`config.mk`:
```
export PLATFORM = asap7
export DESIGN_NAME = tm1638_frame_sequencer
export DESIGN_NICKNAME = d
export VERILOG_FILES = /design/src/rtl/tm1638_pkg.sv /design/src/rtl/tm1638_half_tick.sv /design/src/rtl/tm1638_frame_sequencer.sv
export SDC_FILE = /design/constraint.sdc
export NUM_CORES = 1
export LEC_CHECK = 0
export BUFFER_PORTS_ARGS = -buffer_cell BUFx2_ASAP7_75t_R
export CORE_ASPECT_RATIO = 0.5
export CORE_MARGIN = 1.5
export CORE_UTILIZATION = 40
export CORNER = TC
export DETAILED_ROUTE_END_ITERATION = 16
export GPL_TIMING_DRIVEN = 0
export PLACE_DENSITY = 0.69
export SLEW_MARGIN = 20
export SYNTH_ARGS = -nofsm -noshare
export SYNTH_HDL_FRONTEND = slang
export SYNTH_SLANG_ARGS = --single-unit
```
`constraint.sdc`:
```
# times in ps, capacitances in fF
create_clock -name clk -period 341 [get_ports clk]
set_input_delay 17.05 -clock clk [delete_from_list [all_inputs] [get_ports clk]]
set_output_delay 17.05 -clock clk [all_outputs]
set_load 5 [all_outputs]
```
`src/rtl/tm1638_pkg.sv`:
```
// Shared constants, FSM state encoding and frame-byte lookup for the TM1638 frame sequencer.
// Optional build macro TM1638_AUTO_REFRESH_EN is consumed by tm1638_frame_sequencer only.
package tm1638_pkg;

    localparam logic [7:0] CMD_DATA_AUTOINC = 8'h40;
    localparam logic [7:0] CMD_ADDR0        = 8'hC0;
    localparam logic [7:0] CMD_DISP_BASE    = 8'h80;
    localparam int         NUM_BYTES        = 16;
    localparam logic [1:0] LAST_TRANS       = 2'd2;

    typedef enum logic [2:0] {
        IDLE,
        LEAD,
        BIT,
        TRAIL,
        GAP
    } state_t;

    // Byte idx of transaction trans; in T1, idx 0 is the address command and idx k is display byte k-1.
    function automatic logic [7:0] frame_byte(
        input logic [1:0]   trans,
        input logic [4:0]   idx,
        input logic [127:0] seg,
        input logic [2:0]   bright,
        input logic         disp_on
    );
        logic [3:0] k;
        logic [7:0] b;
        k = idx[3:0] - 4'd1;
        case (trans)
            2'd0:    b = CMD_DATA_AUTOINC;
            2'd1:    b = (idx == 5'd0) ? CMD_ADDR0 : seg[{k, 3'b000} +: 8];
            default: b = CMD_DISP_BASE | {4'b0000, disp_on, bright};
        endcase
        return b;
    endfunction

endpackage

```
`src/rtl/tm1638_half_tick.sv`:
```
// Half-period timebase: counts 0..CLK_DIV-1 while enabled and flags the last count as a tick.
// Not affected by TM1638_AUTO_REFRESH_EN.
module tm1638_half_tick #(
    parameter int CLK_DIV = 25
) (
    input  logic clk,
    input  logic RST,
    input  logic en,
    input  logic clr,
    output logic tick
);

    localparam int         W    = (CLK_DIV > 1) ? $clog2(CLK_DIV) : 1;
    localparam logic [W-1:0] LAST = W'(CLK_DIV - 1);

    logic [W-1:0] cnt;

    // NOTE: registers are written with <= so every flop samples pre-edge values, independent of block order.
    always_ff @(posedge clk) begin
        if (RST || clr) begin
            cnt <= '0;
        end else if (en) begin
            cnt <= (cnt == LAST) ? '0 : cnt + W'(1);
        end
    end

    assign tick = en && (cnt == LAST);

endmodule

```
`src/rtl/tm1638_frame_sequencer.sv`:
```
// Sends one TM1638 display frame (data cmd, address + 16 bytes, display control) per request.
// Define TM1638_AUTO_REFRESH_EN to restart frames automatically REFRESH_CYCLES idle cycles after done.
module tm1638_frame_sequencer
    import tm1638_pkg::*;
#(
    parameter int CLK_DIV        = 25,
    parameter int REFRESH_CYCLES = 50000
) (
    input  logic         clk,
    input  logic         RST,
    input  logic         start,
    input  logic [127:0] seg_data,
    input  logic [2:0]   brightness,
    input  logic         display_on,
    output logic         stb,
    output logic         sclk,
    output logic         dio,
    output logic         busy,
    output logic         done
);

    if (CLK_DIV < 2 || REFRESH_CYCLES < 1) begin : g_bad_param
        $error("tm1638_frame_sequencer: CLK_DIV must be >= 2 and REFRESH_CYCLES >= 1");
    end

    state_t       state;
    logic         second_half;
    logic [2:0]   bit_cnt;
    logic [4:0]   byte_cnt;
    logic [1:0]   trans;
    logic [127:0] seg_q;
    logic [2:0]   bright_q;
    logic         on_q;

    logic         tick;
    logic         tick_en;
    logic         tick_clr;
    logic         go;

    assign tick_en  = (state != IDLE);
    assign tick_clr = (state == IDLE);

    tm1638_half_tick #(
        .CLK_DIV (CLK_DIV)
    ) u_half_tick (
        .clk  (clk),
        .RST  (RST),
        .en   (tick_en),
        .clr  (tick_clr),
        .tick (tick)
    );

    logic [4:0] last_byte;
    logic       last_bit;
    logic [2:0] nxt_bit_cnt;
    logic [4:0] nxt_byte_cnt;
    logic [7:0] cur_byte;
    logic [7:0] nxt_byte;
    logic       cur_dio;
    logic       nxt_dio;

    // NOTE: every always_comb output gets a default up front so no path can infer a latch.
    always_comb begin
        last_byte    = (trans == 2'd1) ? 5'(NUM_BYTES) : 5'd0;
        last_bit     = (bit_cnt == 3'd7) && (byte_cnt == last_byte);
        nxt_bit_cnt  = bit_cnt + 3'd1;
        nxt_byte_cnt = (bit_cnt == 3'd7) ? byte_cnt + 5'd1 : byte_cnt;
        cur_byte     = frame_byte(trans, byte_cnt, seg_q, bright_q, on_q);
        nxt_byte     = frame_byte(trans, nxt_byte_cnt, seg_q, bright_q, on_q);
        cur_dio      = cur_byte[bit_cnt];
        nxt_dio      = nxt_byte[nxt_bit_cnt];
    end

`ifdef TM1638_AUTO_REFRESH_EN
    localparam int IDLE_W = $clog2(REFRESH_CYCLES + 1);

    logic [IDLE_W-1:0] idle_cnt;
    logic              armed;
    logic              frame_end;
    logic              refresh_fire;

    assign frame_end    = (state == GAP) && tick && second_half && (trans == LAST_TRANS);
    assign refresh_fire = armed && (idle_cnt == IDLE_W'(REFRESH_CYCLES));
    assign go           = start || refresh_fire;

    // Counts only after the first completed frame; any accepted frame restarts the wait.
    always_ff @(posedge clk) begin
        if (RST) begin
            idle_cnt <= '0;
            armed    <= 1'b0;
        end else begin
            if (frame_end) begin
                armed <= 1'b1;
            end
            if (state != IDLE || go) begin
                idle_cnt <= '0;
            end else if (armed && !refresh_fire) begin
                idle_cnt <= idle_cnt + IDLE_W'(1);
            end
        end
    end
`else
    assign go = start;
`endif

    // NOTE: the shadow registers are reset too, so a frame never serialises X after power-up.
    always_ff @(posedge clk) begin
        if (RST) begin
            state       <= IDLE;
            second_half <= 1'b0;
            bit_cnt     <= '0;
            byte_cnt    <= '0;
            trans       <= '0;
            seg_q       <= '0;
            bright_q    <= '0;
            on_q        <= 1'b0;
            stb         <= 1'b1;
            sclk        <= 1'b1;
            dio         <= 1'b1;
            busy        <= 1'b0;
            done        <= 1'b0;
        end else begin
            done <= 1'b0;
            case (state)
                IDLE: begin
                    if (go) begin
                        seg_q       <= seg_data;
                        bright_q    <= brightness;
                        on_q        <= display_on;
                        state       <= LEAD;
                        second_half <= 1'b0;
                        bit_cnt     <= '0;
                        byte_cnt    <= '0;
                        trans       <= '0;
                        stb         <= 1'b0;
                        sclk        <= 1'b1;
                        dio         <= 1'b1;
                        busy        <= 1'b1;
                    end
                end
                LEAD: begin
                    if (tick) begin
                        state       <= BIT;
                        second_half <= 1'b0;
                        sclk        <= 1'b0;
                        dio         <= cur_dio;
                    end
                end
                BIT: begin
                    if (tick) begin
                        if (!second_half) begin
                            second_half <= 1'b1;
                            sclk        <= 1'b1;
                        end else if (last_bit) begin
                            state    <= TRAIL;
                            dio      <= 1'b1;
                            bit_cnt  <= '0;
                            byte_cnt <= '0;
                        end else begin
                            // dio only moves together with the falling sclk edge.
                            second_half <= 1'b0;
                            sclk        <= 1'b0;
                            dio         <= nxt_dio;
                            bit_cnt     <= nxt_bit_cnt;
                            byte_cnt    <= nxt_byte_cnt;
                        end
                    end
                end
                TRAIL: begin
                    if (tick) begin
                        state       <= GAP;
                        second_half <= 1'b0;
                        stb         <= 1'b1;
                    end
                end
                GAP: begin
                    if (tick) begin
                        if (!second_half) begin
                            second_half <= 1'b1;
                        end else if (trans == LAST_TRANS) begin
                            state       <= IDLE;
                            second_half <= 1'b0;
                            busy        <= 1'b0;
                            done        <= 1'b1;
                        end else begin
                            state       <= LEAD;
                            second_half <= 1'b0;
                            trans       <= trans + 2'd1;
                            stb         <= 1'b0;
                        end
                    end
                end
                default: state <= IDLE;
            endcase
        end
    end

endmodule
```
Word level (Yosys, flattened, before mapping)
Index checks and enable logic that the tools add are counted.
{"block": "word_totals", "wordCells": 136, "output_inout_bits": 5, "regBits": 156}
{"block": "op_classes", "shift": 2, "order_cmp": 2, "n_bitwise": 3, "n_addsub": 6, "reduce_logical": 24, "eq_ne": 21, "n_mux": 64}
{"cell": "variable part select 128 x 8 -> 8 bit", "n": 2}
{"cell": "2-to-1 mux 3 bit", "n": 12}
{"cell": "2-to-1 mux 5 bit", "n": 7}
{"cell": "one-hot mux 8 bit (2 select lines)", "n": 2}
{"cell": "2-to-1 mux 1 bit", "n": 26}
{"cell": "AND reduction 5 bit", "n": 5}
{"cell": "inequality test 2 bit, second input constant", "n": 10}
{"cell": "2-to-1 mux 8 bit", "n": 2}
{"cell": "one-hot mux 3 bit (5 select lines)", "n": 1}
{"cell": "adder 5 x 1 -> 5 bit, second input constant", "n": 2}
{"cell": "zero test 5 bit", "n": 2}
{"cell": "one-hot mux 5 bit (2 select lines)", "n": 1}
{"cell": "one-hot mux 1 bit (3 select lines)", "n": 3}
{"cell": "nonzero test 3 bit", "n": 3}
{"cell": "< comparator 3 x 4 -> 1 bit, second input constant", "n": 2}
{"cell": "2-to-1 mux 2 bit", "n": 4}
{"cell": "AND reduction 8 bit", "n": 1}
{"cell": "subtractor 4 x 1 -> 4 bit, second input constant", "n": 2}
{"cell": "binary-select mux 1 bit (select 3 bit)", "n": 2}
{"cell": "== test 3 x 2 -> 1 bit, second input constant", "n": 2}
{"cell": "== test 3 bit, second input constant", "n": 2}
{"cell": "one-hot mux 3 bit (2 select lines)", "n": 1}
{"cell": "AND reduction 6 bit", "n": 1}
{"cell": "== test 5 bit", "n": 1}
{"cell": "other kinds (22)", "n": 26}

Longest topological paths before layout
Gate-level depths: netlist (run 1).
{"block": "logic_depth", "ltp_word": 12, "depth_mapped": 13}

Cells and area by module
Synthesis (run 1) repeated with hierarchy kept, for this count alone.
{"block": "unflattened", "hier_cells": 1076, "area_unflattened_um2": 137.373}
{"module": "tm1638_frame_sequencer", "area_each_um2": 133.582, "seq_area_each_um2": 44.032, "n_inst": 1, "cells_each": 1051}
{"module": "tm1638_half_tick", "area_each_um2": 3.791, "seq_area_each_um2": 1.458, "n_inst": 1, "cells_each": 25}

Least setup slack after synthesis (run 1)
OpenSTA, ideal clock, no wires.
{"block": "synth_timing", "path_kind": "register to register", "from": "register bit_cnt[2]", "to": "register dio", "t_arrival_ps": 366.1, "required_time_ps": 324.1, "stages_incl_launch_ff": 12, "slack_ps": -42.0, "synth_period_minus_slack_ps": 383.0, "cell_sequence": "DFFHQNx1 BUFx6f OR3x1 BUFx3 NAND2x2 XNOR2x2 OA211x2 OA21x2 OR4x1 AOI22x1 AO221x1 AO21x2"}
{"block": "synth_via", "elab_chain_cells": 12, "word_cells_on_any_way": 18}
{"item": "start: declaration", "line_no": "tm1638_frame_sequencer.sv:28", "text": "logic [2:0] bit_cnt;"}
{"item": "start signal: assignment", "line_no": "tm1638_frame_sequencer.sv:164", "text": "bit_cnt <= nxt_bit_cnt;"}
{"item": "== test 3 bit", "line_no": "tm1638_frame_sequencer.sv:65, tm1638_frame_sequencer.sv:67"}
{"item": "2-to-1 mux 5 bit", "line_no": "tm1638_frame_sequencer.sv:67", "text": "nxt_byte_cnt = (bit_cnt == 3'd7) ? byte_cnt + 5'd1 : byte_cnt;"}
{"item": "subtractor 4 x 1 -> 4 bit", "line_no": "tm1638_pkg.sv:29", "text": "k = idx[3:0] - 4'd1;"}
{"item": "variable part select 128 x 8 -> 8 bit", "line_no": "tm1638_pkg.sv:32", "text": "2'd1: b = (idx == 5'd0) ? CMD_ADDR0 : seg[{k, 3'b000} +: 8];"}
{"item": "2-to-1 mux 8 bit", "line_no": "tm1638_pkg.sv:32"}
{"item": "one-hot mux 8 bit (2 select lines)", "line_no": "tm1638_pkg.sv:30", "text": "case (trans)"}
{"item": "binary-select mux 1 bit (select 3 bit)", "line_no": "tm1638_frame_sequencer.sv:71", "text": "nxt_dio = nxt_byte[nxt_bit_cnt];"}
{"item": "2-to-1 mux 1 bit (not written as such)", "line_no": "tm1638_frame_sequencer.sv:71"}
{"item": "2-to-1 mux 1 bit", "line_no": "tm1638_frame_sequencer.sv:154", "text": "end else if (last_bit) begin"}
{"item": "2-to-1 mux 1 bit", "line_no": "tm1638_frame_sequencer.sv:151", "text": "if (!second_half) begin"}
{"item": "2-to-1 mux 1 bit", "line_no": "tm1638_frame_sequencer.sv:150", "text": "if (tick) begin"}
{"item": "one-hot mux 1 bit (3 select lines) *", "line_no": "tm1638_frame_sequencer.sv:124", "text": "case (state)"}
{"item": "end signal: assignment", "line_no": "tm1638_frame_sequencer.sv:146", "text": "dio <= cur_dio;"}
{"item": "end signal: assignment", "line_no": "tm1638_frame_sequencer.sv:163", "text": "dio <= nxt_dio;"}
{"item": "end: declaration", "line_no": "tm1638_frame_sequencer.sv:17", "text": "output logic dio,"}
Every way passes the cells marked *; elsewhere a longest branch is shown, timed or not. The select of a mux whose other input is x is not followed.
A chain may end at the register's enable or synchronous reset.

Final worst setup path (run 1)
{"block": "layout_timing", "from": "register byte_cnt[1]", "to": "register dio"}
{"block": "layout_via", "elab_chain_cells": 12, "word_cells_on_any_way": 23}
{"item": "start: declaration", "line_no": "tm1638_frame_sequencer.sv:29", "text": "logic [4:0] byte_cnt;"}
{"item": "start signal: assignment", "line_no": "tm1638_frame_sequencer.sv:165", "text": "byte_cnt <= nxt_byte_cnt;"}
{"item": "adder 5 x 1 -> 5 bit", "line_no": "tm1638_frame_sequencer.sv:67"}
{"item": "2-to-1 mux 5 bit", "line_no": "tm1638_frame_sequencer.sv:67"}
{"item": "subtractor 4 x 1 -> 4 bit", "line_no": "tm1638_pkg.sv:29"}
{"item": "variable part select 128 x 8 -> 8 bit", "line_no": "tm1638_pkg.sv:32"}
{"item": "2-to-1 mux 8 bit", "line_no": "tm1638_pkg.sv:32"}
{"item": "one-hot mux 8 bit (2 select lines)", "line_no": "tm1638_pkg.sv:30"}
{"item": "binary-select mux 1 bit (select 3 bit)", "line_no": "tm1638_frame_sequencer.sv:71"}
{"item": "2-to-1 mux 1 bit (not written as such)", "line_no": "tm1638_frame_sequencer.sv:71"}
{"item": "2-to-1 mux 1 bit", "line_no": "tm1638_frame_sequencer.sv:154"}
{"item": "2-to-1 mux 1 bit", "line_no": "tm1638_frame_sequencer.sv:151"}
{"item": "2-to-1 mux 1 bit", "line_no": "tm1638_frame_sequencer.sv:150"}
{"item": "one-hot mux 1 bit (3 select lines) *", "line_no": "tm1638_frame_sequencer.sv:124"}
Marks and branches as above.

==> results.json, run 1 <==
{
  "status": "complete, but fails checks",
  "violations": "negative setup slack",
  "vias": 15150,
  "cpMostUsedCell": "OAI21x1",
  "rsz0062_at_grt": "yes",
  "layout.nets": 1786,
  "fin_crit_sh_pct": 124.9,
  "io_buffers": 138,
  "syn_area_per_cell_um2": 0.1252,
  "wl_m4_um": 1020,
  "fin_area_um2": 192.8,
  "max_freq_mhz": 2349,
  "p_leak_nw": 190.9,
  "drv_cap": 0,
  "synth-compound-area-share_pct": 35.22,
  "skew_ps": 9.595,
  "cts.clk_slew.worst_paths_ps": 14,
  "wl_per_cell_um": 3.101,
  "wl_m3_um": 2377,
  "grt-ovfl-total": 0,
  "crit_chain": "BUFx4f > BUFx2 > AND2x2 > AO21x1 > OAI22x1 > OAI21x1 > AO22x1 > OAI21x1 > AND5x1 > OA31x2 > AO21x2",
  "synth.net_count": 1298,
  "dp_cells": 1424,
  "critPathMaxStageDelay_ps": 81,
  "synth_comb_area_leader": "compound AO/OA/AOI/OAI gates",
  "timing.slew.headroom_pct": 74.99,
  "synth_cell_types": 42,
  "drive_above_1_share_pct": 58.35,
  "place_area_um2": 159.5,
  "ant_nets": 0,
  "path_delay_family": "compound AO/OA/AOI/OAI gates",
  "htreeDepth": 4,
  "start_util_pct": 40.85,
  "hold_class": "input port to flip-flop",
  "fin_cells": 1787,
  "tightest_slew_ps": 80.02,
  "route.detailed.drc": 0,
  "die_x_um": 29.99,
  "slew_viol_final": 0,
  "yosysSeqAreaShare_pct": 31.23,
  "async_flop_share_pct": 0,
  "antenna_cells": 0,
  "timing.hold.ws_ps": 0.2890,
  "hpwl_um": 4050,
  "grt_pass1_wl_um": 7850,
  "synth_xor_area_share_pct": 1.211,
  "power_mw": 2.451,
  "cp.buffers_inverters": 2,
  "p_per_area_nw_per_um2": 12710,
  "grt_max_degree": 17,
  "vdd_drop_max_v": 0.005098,
  "start_kind": "flip-flop",
  "first_iter_violations": 491,
  "end_kind": "flip-flop",
  "cts.sinks": 156,
  "cp_slowest_cell": "DFFHQNx2",
  "cp_max_fo": 10,
  "grt_pass1_vias": 13780,
  "final_hold_viol_count": 0,
  "dr.pass1.iters": 4,
  "netlist_area_um2": 145.6,
  "setup_viol": 1,
  "cp.arrival_ps": 492,
  "design.core.area_um2": 356.5,
  "min_period_ps": 425.7,
  "critPathKind": "flip-flop to flip-flop",
  "synth_cells": 1163,
  "synth_seq_cells": 156,
  "clkLatencyLatePin_ps": 83,
  "track_usage_pct": 13.14,
  "crit_required_ps": 408,
  "cts-root-buf": "BUFx8",
  "cts_tree": "built",
  "wl_m2_um": 1707,
  "tns_ps": -84.74,
  "yosys.area_share.simple_pct": 24.59,
  "area_growth_pct": 32.40,
  "gp_congestion": 0.7373,
  "synth_fa_ha_area_share_pct": 0,
  "ys.flop_type": "DFFHQNx1",
  "die_area_um2": 494.5,
  "ios": 140,
  "yosys_warnings": 1,
  "dieHeight_um": 16.49,
  "cts_buffer_depth": 2,
  "cts_buffers": 17,
  "rows": 49,
  "wirelength_um": 5542,
  "fin_ws_ps": -84.74,
  "vias_per_cell": 8.478
}
[metrics by stage]
stage | setup slack, ps | utilization (%)
floorplan | -37.74 | -
global placement | -105.9 | 44.75
detailed placement | -103.9 | 44.75
CTS | -71.53 | 53.56
global route | -82.25 | 54.09
finish | -84.74 | 54.09
[placed cells by master (no fill, tap or decap), types with 6 or more instances in the layout]
master and n:
BUFx3 28, OR4x1 18, AO22x1 8, AO221x1 21, NOR2x1 17, INVx1 55
AOI21x1 8, OR3x1 71, OA22x2 17, OA21x2 33, AND2x2 53, BUFx2 530
OA222x2 9, AO21x1 95, DFFHQNx1 154, AND3x1 26, AOI211x1 11, OAI21x1 15
AOI22x1 6, OA211x2 181, AND4x1 16, OAI22x1 8, OR2x2 31, BUFx6f 19
AO32x1 6, NAND2x1 146, XNOR2x2 9, BUFx16f 16
[synthesized netlist by cell type (9+ instances only)]
library cell / instances / area [um2]
OA211x2: 181 / 21.11
INVx1: 56 / 2.449
OR4x1: 18 / 1.837
OAI21x1: 15 / 1.750
BUFx2: 94 / 6.853
AND3x1: 26 / 2.274
XNOR2x2: 9 / 1.443
NOR2x1: 17 / 1.487
OA21x2: 33 / 3.368
AO21x1: 95 / 8.311
AND4x1: 17 / 1.735
AND2x2: 55 / 4.811
NAND2x1: 148 / 12.95
AO221x1: 21 / 3.062
OR2x2: 31 / 2.712
DFFHQNx1: 156 / 45.49
OA222x2: 9 / 1.575
OA22x2: 17 / 2.479
AOI211x1: 11 / 1.925
OR3x1: 71 / 6.211
[state kept, by name, indices dropped and copies added, names as in the netlist]
signal           count
sclk                 1
stb                  1
bit_cnt              3
byte_cnt             5
second_half          1
dio                  1
done                 1
state                3
busy                 1
trans                2
on_q                 1
seg_q              128
u_half_tick.cnt      5
bright_q             3
[routing by layer]
metal / vias to the layer above / part of all wire, % / global-route usage [%]
M4: 368 / 18 / 8.460
M7: - / 0 / 0
M5: 63 / 6.2 / 4.955
M3: 1610 / 43 / 24.24
M2: 7844 / 31 / 26.48
M1: 5265 / - / -
M6: 0 / 1.7 / 0.9965
[worst reg2reg max path, delay by kind of cell (launching register included)]
family / cells / stage delay (ps)
compound gates: 7 / 165
buf+inv: 2 / 87
flops: 1 / 81
simple gates: 2 / 77
[final timing paths]
kind / startpoint / end / slack (ps) / depth (start not counted)
setup / recovery: byte_cnt[1] / dio / -85 / 11
hold / removal: seg_data[38] / seg_q[38] / 0.3 / 4
setup reg to reg: byte_cnt[1] / dio / -85 / 11
hold reg to reg: sclk / sclk / 70 / 2
[area by class of cell]
type | count | area (um2)
well taps | 123 | 3.587
fillers | 1779 | 163.7
clock buffers | 23 | 6.546
clock inverters | 9 | 1.064
plain buffers | 111 | 9.812
multi-input cells | 840 | 89.24
repair buffers | 469 | 34.58
flip-flops and latches | 156 | 45.52
inverters | 56 | 2.464
[cell families after synthesis]
group / Yosys count
buffers and inverters: 167
and+or+nand+nor: 396
AOI/OAI and AO/OA: 433
DFF: 156
xor gates and xnor gates: 11
[report_power, final]
part | switching, mW | total [mW] | internal [mW]
combinational | 0.374 | 0.821 | 0.447
sequential | 0.164 | 0.954 | 0.791
clock | 0.256 | 0.676 | 0.420
[repair_timing]
action	4_1_cts	5_1_grt
setup buffers	14	5
hold buffers	295	16
resized for setup	27	8
setup endpoints to repair	50	17
pin swaps	9	5
gates cloned	1	0
hold endpoints to repair	141	17
Power figures use the tool's default switching activity.
==> inputs of run 2 (changes only) <==
--- a/config.mk
+++ b/config.mk
@@ -11,7 +11,6 @@
 export CORE_UTILIZATION = 40
 export CORNER = TC
 export DETAILED_ROUTE_END_ITERATION = 16
-export GPL_TIMING_DRIVEN = 0
 export PLACE_DENSITY = 0.69
 export SLEW_MARGIN = 20
 export SYNTH_ARGS = -nofsm -noshare
==> constraint.sdc (replaced) <==
# times in ps, capacitances in fF
create_clock -name clk -period 341 [get_ports clk]
set_input_delay 68.2 -clock clk [delete_from_list [all_inputs] [get_ports clk]]
set_output_delay 68.2 -clock clk [all_outputs]
set_load 5 [all_outputs]
==> run 2 against run 1 <==
Against the previous run:
- the run still ends with negative setup slack unresolved
- worst setup slack improved by 22 ps
- clock power barely moved
- final cell count fell by 16%
- worst hold slack improved by 17 ps
- power fell by 4.0%
- register-to-register slack improved by 22 ps
- utilization fell by 5.2 points
- count of clock-buffer cells in the layout rose by 3
- first-iteration DRC count fell by 20%
- flip-flop and latch count did not move
- non-clock buffer count fell by 285
- largest power group unchanged
==> results.json, run 2 (synthesis gave the netlist of run 1 again) <==
{
  "io_buffers": 139,
  "timing.rr.start": "byte_cnt[1]",
  "tightest_slew_ps": 241.2,
  "layout.nets": 1502,
  "cts.sinks": 156,
  "r2r_end": "dio",
  "wl_per_cell_um": 3.099,
  "r2r.worst_path.cells": 11,
  "p_per_area_nw_per_um2": 13500,
  "design.core.area_um2": 356.5,
  "wirelength_um": 4658,
  "vdd_drop_max_v": 0.004392,
  "cp.buffers_inverters": 2,
  "cts_buffer_depth": 2,
  "cts-root-buf": "BUFx8",
  "place_area_um2": 165.1,
  "htreeDepth": 4,
  "crit_start": "byte_cnt[1]",
  "largest_registers": "seg_q (128), byte_cnt (5), u_half_tick.cnt (5)",
  "violations": "negative setup slack",
  "tns_ps": -63.23,
  "drive_above_1_share_pct": 50.29,
  "route.detailed.drc": 0,
  "fin_ws_ps": -63.23,
  "ios": 140,
  "path_delay_family": "compound AO/OA/AOI/OAI gates",
  "reg2reg_slack_ps": -63,
  "final_cell_mix": "OA211x2, DFFHQNx1, NAND2x1",
  "timing.slew.headroom_pct": 24.63,
  "clkLatencyLatePin_ps": 82,
  "fin_crit_sh_pct": 118.5,
  "die_x_um": 29.99,
  "worstHoldStart": "seg_data[117]",
  "slew_viol_final": 0,
  "crit_required_ps": 408,
  "critPathKind": "flip-flop to flip-flop",
  "p_leak_nw": 183.2,
  "end_kind": "flip-flop",
  "dieHeight_um": 16.49,
  "grt_max_degree": 117,
  "p_clk_share_pct": 28.6,
  "rsz0062_at_grt": "yes",
  "crit_chain": "BUFx6f > BUFx12f > AND2x2 > AO21x2 > OA222x2 > AO32x1 > AOI211x1 > AO21x1 > AND5x1 > OA31x2 > AO21x2",
  "cpMostUsedCell": "AO21x2",
  "die_area_um2": 494.5,
  "cp_slowest_cell": "DFFHQNx2",
  "drv_cap": 0,
  "ant_nets": 0,
  "final_common_cell": "OA211x2",
  "p_sw_mw": 0.7341,
  "fin_area_um2": 174.5,
  "gp_congestion": 0.7401,
  "cp.arrival_ps": 471,
  "vias": 13283,
  "power_frac_comb_pct": 31.4,
  "grt_pass1_vias": 11718,
  "final_hold_viol_count": 0,
  "cts_buffers": 17,
  "hpwl_um": 3625,
  "fin_util_pct": 48.93,
  "status": "complete, but fails checks",
  "swShare_pct": 31.18,
  "first_iter_violations": 392,
  "vias_per_cell": 8.838,
  "area_growth_pct": 19.78,
  "start_kind": "flip-flop",
  "seq_power_share_pct": 40.0,
  "nFillCells": 1775,
  "rows": 49,
  "track_usage_pct": 11.01,
  "holdBufCountCts": 0,
  "max_freq_mhz": 2474,
  "dr.pass1.iters": 4,
  "grt-ovfl-total": 0,
  "start_util_pct": 40.85,
  "min_path_cells": 2,
  "grt_pass1_wl_um": 6711,
  "min_period_ps": 404.2,
  "cp_max_fo": 14,
  "hold_end": "seg_q[117]",
  "antenna_cells": 0,
  "hold_class": "input port to flip-flop",
  "largest_reg_flops": 128,
  "skew_ps": 7.447,
  "top_register": "seg_q",
  "p_int_mw": 1.620,
  "cts.clk_slew.worst_paths_ps": 13,
  "cts_tree": "built",
  "critPathMaxStageDelay_ps": 65,
  "setup_viol": 1
}
## run 2: changes by cell type in the layout (fill, tap and decap cells not counted), moves of 2 or more
cell,previous run,this run
BUFx2,530,143
BUFx3,28,125
BUFx6f,19,27
AO21x2,2,6
AO21x1,95,92
BUFx4f,4,1
AND4x1,16,14
AND4x2,1,3
INVx1,55,53
INVx5,4,2
## run 2: area by class of cell
class / instances / area (um2) / share of cell area (%)
clock inverter: 6 / 0.5395 / 0.3092
sequential: 156 / 45.52 / 26.09
clock buffer: 26 / 6.853 / 3.928
multi-input combinational: 841 / 89.36 / 51.22
inverter: 56 / 2.508 / 1.438
timing repair buffer: 295 / 26.08 / 14.95
tap: 123 / 3.587 / 2.056
## run 2: per-stage QoR
step	power (mW)	setup WS, ps	hold slack [ps]	instances
2_1_floorplan	1.512	-37.74	67.40	1163
3_3_place_gp	1.669	-61.02	68.46	1460
3_5_place_dp	1.675	-60.80	70.50	1460
4_1_cts	2.340	-49.38	11.32	1494
5_1_grt	2.409	-59.48	13.47	1503
6_report	2.354	-63.23	16.82	1503
## run 2: routing by layer
metal / global-route usage [%] / up-vias / wire [um]
M2: 24.15 / 6979 / 1599
M4: 6.011 / 243 / 771
M3: 19.88 / 1349 / 1989
M1: - / 4700 / -
M5: 4.117 / 12 / 280
M7: 0 / - / 0
M6: 0 / 0 / 18
## run 2: how the worst max path moves through the flow
| stage | to | slack [ps] | depth (start not counted) |
|---|---|---|---|
| CTS | dio | -49 | 11 |
| global placement | dio | -61 | 10 |
| global route | dio | -59 | 11 |
| floorplan | dio | -38 | 11 |
| detailed placement | dio | -61 | 11 |
| finish | dio | -63 | 11 |
## run 2: worst reg2reg max path, stage by stage (launching register included)
cell and delay, ps:
DFFHQNx2 65, BUFx6f 27, BUFx12f 23, AND2x2 30
AO21x2 30, OA222x2 41, AO32x1 39, AOI211x1 16
AO21x1 21, AND5x1 48, OA31x2 32, AO21x2 20
## run 2: power by group through the flow
stage	Clock (mW)	Combinational, mW	Sequential, mW
after floorplan	0	0.595	0.916
after global placement	0	0.715	0.954
after detailed placement	0	0.723	0.952
after CTS	0.675	0.727	0.939
after global routing	0.694	0.767	0.948
final	0.673	0.739	0.942
## run 2: timing repair
item	4_1_cts	5_1_grt
cloned	0	2
setup buffers	2	7
resized for setup	10	13
pin swaps	3	9
setup endpoints to repair	1	1
==> inputs of run 3 (changes only) <==
--- a/config.mk
+++ b/config.mk
@@ -5,13 +5,14 @@
 export SDC_FILE = /design/constraint.sdc
 export NUM_CORES = 1
 export LEC_CHECK = 0
+export ABC_AREA = 1
 export BUFFER_PORTS_ARGS = -buffer_cell BUFx2_ASAP7_75t_R
 export CORE_ASPECT_RATIO = 0.5
 export CORE_MARGIN = 1.5
 export CORE_UTILIZATION = 40
 export CORNER = TC
 export DETAILED_ROUTE_END_ITERATION = 16
-export PLACE_DENSITY = 0.69
+export PLACE_DENSITY_LB_ADDON = 0.05
 export SLEW_MARGIN = 20
 export SYNTH_ARGS = -nofsm -noshare
 export SYNTH_HDL_FRONTEND = slang
==> run 3 against run 2 <==
Against the previous run:
- the run still ends with negative setup slack unresolved
- clock power increased by 7.1%
- combinational power increased by 29%
- sequential power decreased by 1%
- cell area fell by 0.79%
- count of clock-buffer cells in the layout decreased by 1
- via count shrank 9.0%
- critical endpoint unchanged
- largest cell class unchanged
- largest power group is now combinational cells
==> results.json, run 3 <==
{
  "max_freq_mhz": 2530,
  "hpwl_um": 3497,
  "synthTopCellsByArea": "DFFHQNx1, OA21x2, OAI21x1, NAND2x1, NOR2x1",
  "start_util_pct": 40.54,
  "fin_cells": 1510,
  "grt_pass1_wl_um": 6468,
  "wirelength_um": 4490,
  "crit_chain": "BUFx6f > NOR3x2 > BUFx6f > NAND3x1 > BUFx3 > XOR2x2 > XOR2x2 > BUFx6f > AOI21x1 > NOR2x1 > OAI21x1 > AOI21x1 > OAI21x1 > OAI21x1 > NAND2x2",
  "tightest_slew_ps": 84.77,
  "ios": 140,
  "clkLatencyLatePin_ps": 82,
  "crit_start": "bit_cnt[1]",
  "rsz0062_at_grt": "yes",
  "wl_m2_um": 2019,
  "drive_above_1_share_pct": 41.82,
  "r2r_end": "dio",
  "area_growth_pct": 20.46,
  "final_common_cell": "DFFHQNx1",
  "rows": 49,
  "synth_cell_types": 36,
  "hold_class": "input port to flip-flop",
  "tns_ps": -58.94,
  "final_hold_viol_count": 0,
  "critPathKind": "flip-flop to flip-flop",
  "io_buffers": 139,
  "layout.nets": 1509,
  "cts_buffer_depth": 2,
  "fin_area_um2": 173.1,
  "cts-root-buf": "BUFx8",
  "end_kind": "flip-flop",
  "synth_cells": 1172,
  "fin_ws_ps": -54.28,
  "netlist_area_um2": 143.7,
  "place_area_um2": 163.5,
  "yosys_warnings": 1,
  "yosysSeqAreaShare_pct": 31.66,
  "wl_m3_um": 1809,
  "path_delay_family": "buffers and inverters",
  "dieHeight_um": 16.40,
  "cp.depth": 15,
  "synth.net_count": 1307,
  "p_per_area_nw_per_um2": 15060,
  "cts.sinks": 156,
  "top_register": "seg_q",
  "r2r.worst_path.cells": 15,
  "synth_seq_cells": 156,
  "ys.flop_type": "DFFHQNx1",
  "crit_end": "dio",
  "grt-ovfl-total": 0,
  "design.core.area_um2": 354.4,
  "grt_max_degree": 53,
  "track_usage_pct": 10.92,
  "vdd_drop_max_v": 0.006399,
  "htreeDepth": 4,
  "start_kind": "flip-flop",
  "drv_cap": 0,
  "ant_nets": 0,
  "cp_slowest_cell": "DFFHQNx2",
  "largest_registers": "seg_q (128), byte_cnt (5), u_half_tick.cnt (5)",
  "critPathMaxStageDelay_ps": 74,
  "cp.buffers_inverters": 4,
  "async_flop_share_pct": 0,
  "synth_commonest_cells": "DFFHQNx1, OA21x2, NAND2x1",
  "route.detailed.drc": 0,
  "cts.clk_slew.worst_paths_ps": 15,
  "cp_max_fo": 5,
  "cts_tree": "built",
  "die_x_um": 29.80,
  "skew_ps": 8.704,
  "largest_reg_flops": 128,
  "timing.rr.start": "bit_cnt[1]",
  "topRoutingLayerUsed": "M5",
  "wl_m4_um": 496,
  "status": "complete, but fails checks",
  "first_iter_violations": 247,
  "syn_area_per_cell_um2": 0.1226,
  "vias_per_cell": 8.008,
  "cts_buffers": 17,
  "gp_congestion": 0.6455,
  "setup_viol": 4,
  "die_area_um2": 488.8,
  "fin_crit_sh_pct": 115.9,
  "p_leak_nw": 173.5,
  "final_cell_mix": "DFFHQNx1, OA21x2, BUFx2",
  "dp_cells": 1472,
  "worstHoldStart": "seg_data[36]",
  "wl_per_cell_um": 2.974,
  "grt_pass1_vias": 10672,
  "yosysMostFrequentCell": "DFFHQNx1",
  "dr.pass1.iters": 4,
  "timing.slew.headroom_pct": 73.51,
  "violations": "negative setup slack",
  "reg2reg_slack_ps": -54,
  "synth_largest_area_cell": "DFFHQNx1",
  "cp.arrival_ps": 459,
  "slew_viol_final": 0,
  "antenna_cells": 0,
  "crit_required_ps": 404,
  "vias": 12092,
  "synth_top_area_share_pct": 31.66,
  "min_period_ps": 395.3
}
==> run 3: cell types whose count changed after synthesis, moves of 60 or more <==
| cell | delta |
|---|---|
| AOI21x1 | +64 |
| NOR2x1 | +89 |
| OA211x2 | -114 |
| OA21x2 | +116 |
| OAI21x1 | +76 |
| OR3x1 | -60 |
==> run 3: repair_timing <==
action,in CTS,in global routing
setup buffers,3,3
cloned,0,1
resized for setup,3,12
pin swaps,6,11
hold buffers,0,0
endpoints found under the setup margin,4,8
==> run 3: final cells by class <==
type	count	area [um2]
clock buffers	25	7.203
clock inverters	7	1.137
fillers	1937	181.3
inverters	117	5.380
multi-input cells	817	86.87
flip-flops and latches	156	45.52
well taps	123	3.587
repair buffers	265	23.37
==> run 3: worst min-delay path by stage <==
stage                           end  slack [ps]  depth (start not counted)
after global placement    seg_q[33]          58                          1
after CTS                 seg_q[11]           4                          3
after detailed placement  seg_q[33]          58                          1
after floorplan           seg_q[11]          55                          1
after global routing      seg_q[50]           6                          2
final                     seg_q[36]          10                          3
==> run 3: stage by stage <==
step / utilization, % / hold slack, ps / power, mW / setup WS (ps)
6_report: 48.84 / 9.895 / 2.606 / -54.28
5_1_grt: 48.84 / 6.290 / 2.685 / -64.50
4_1_cts: 48.61 / 4.112 / 2.603 / -51.12
3_5_place_dp: 46.15 / 58.05 / 1.884 / -53.88
3_3_place_gp: 46.15 / 57.83 / 1.882 / -48.37
2_1_floorplan: - / 55.26 / 1.716 / -69.04
==> run 3: cells by family (layout without fill, tap and decap cells) <==
family,Yosys count,count (layout),synth area share (%)
xor gates and xnor gates,13,13,1.451
AOI/OAI and AO/OA,502,502,39.62
DFF,156,156,31.66
and+or+nand+nor,302,302,19.14
buffers and inverters,199,414,8.129
==> run 3: routing by layer <==
metal | GRT usage (%) | vias up
M7 | 0 | -
M4 | 4.283 | 144
M2 | 28.53 | 6702
M1 | - | 4436
M3 | 18.09 | 810
M5 | 2.674 | 0
M6 | 0 | 0
==> run 3: where the power goes <==
group / internal [mW] / leakage [nW] / switching, mW
clock: 0.460 / 12.2 / 0.261
sequential: 0.795 / 35.3 / 0.137
combinational: 0.446 / 126 / 0.507
total: 1.70 / 174 / 0.905
==> run 3: worst min-delay path: stages <==
cell and delay [ps]:
BUFx2 16, OAI21x1 12, AOI21x1 9
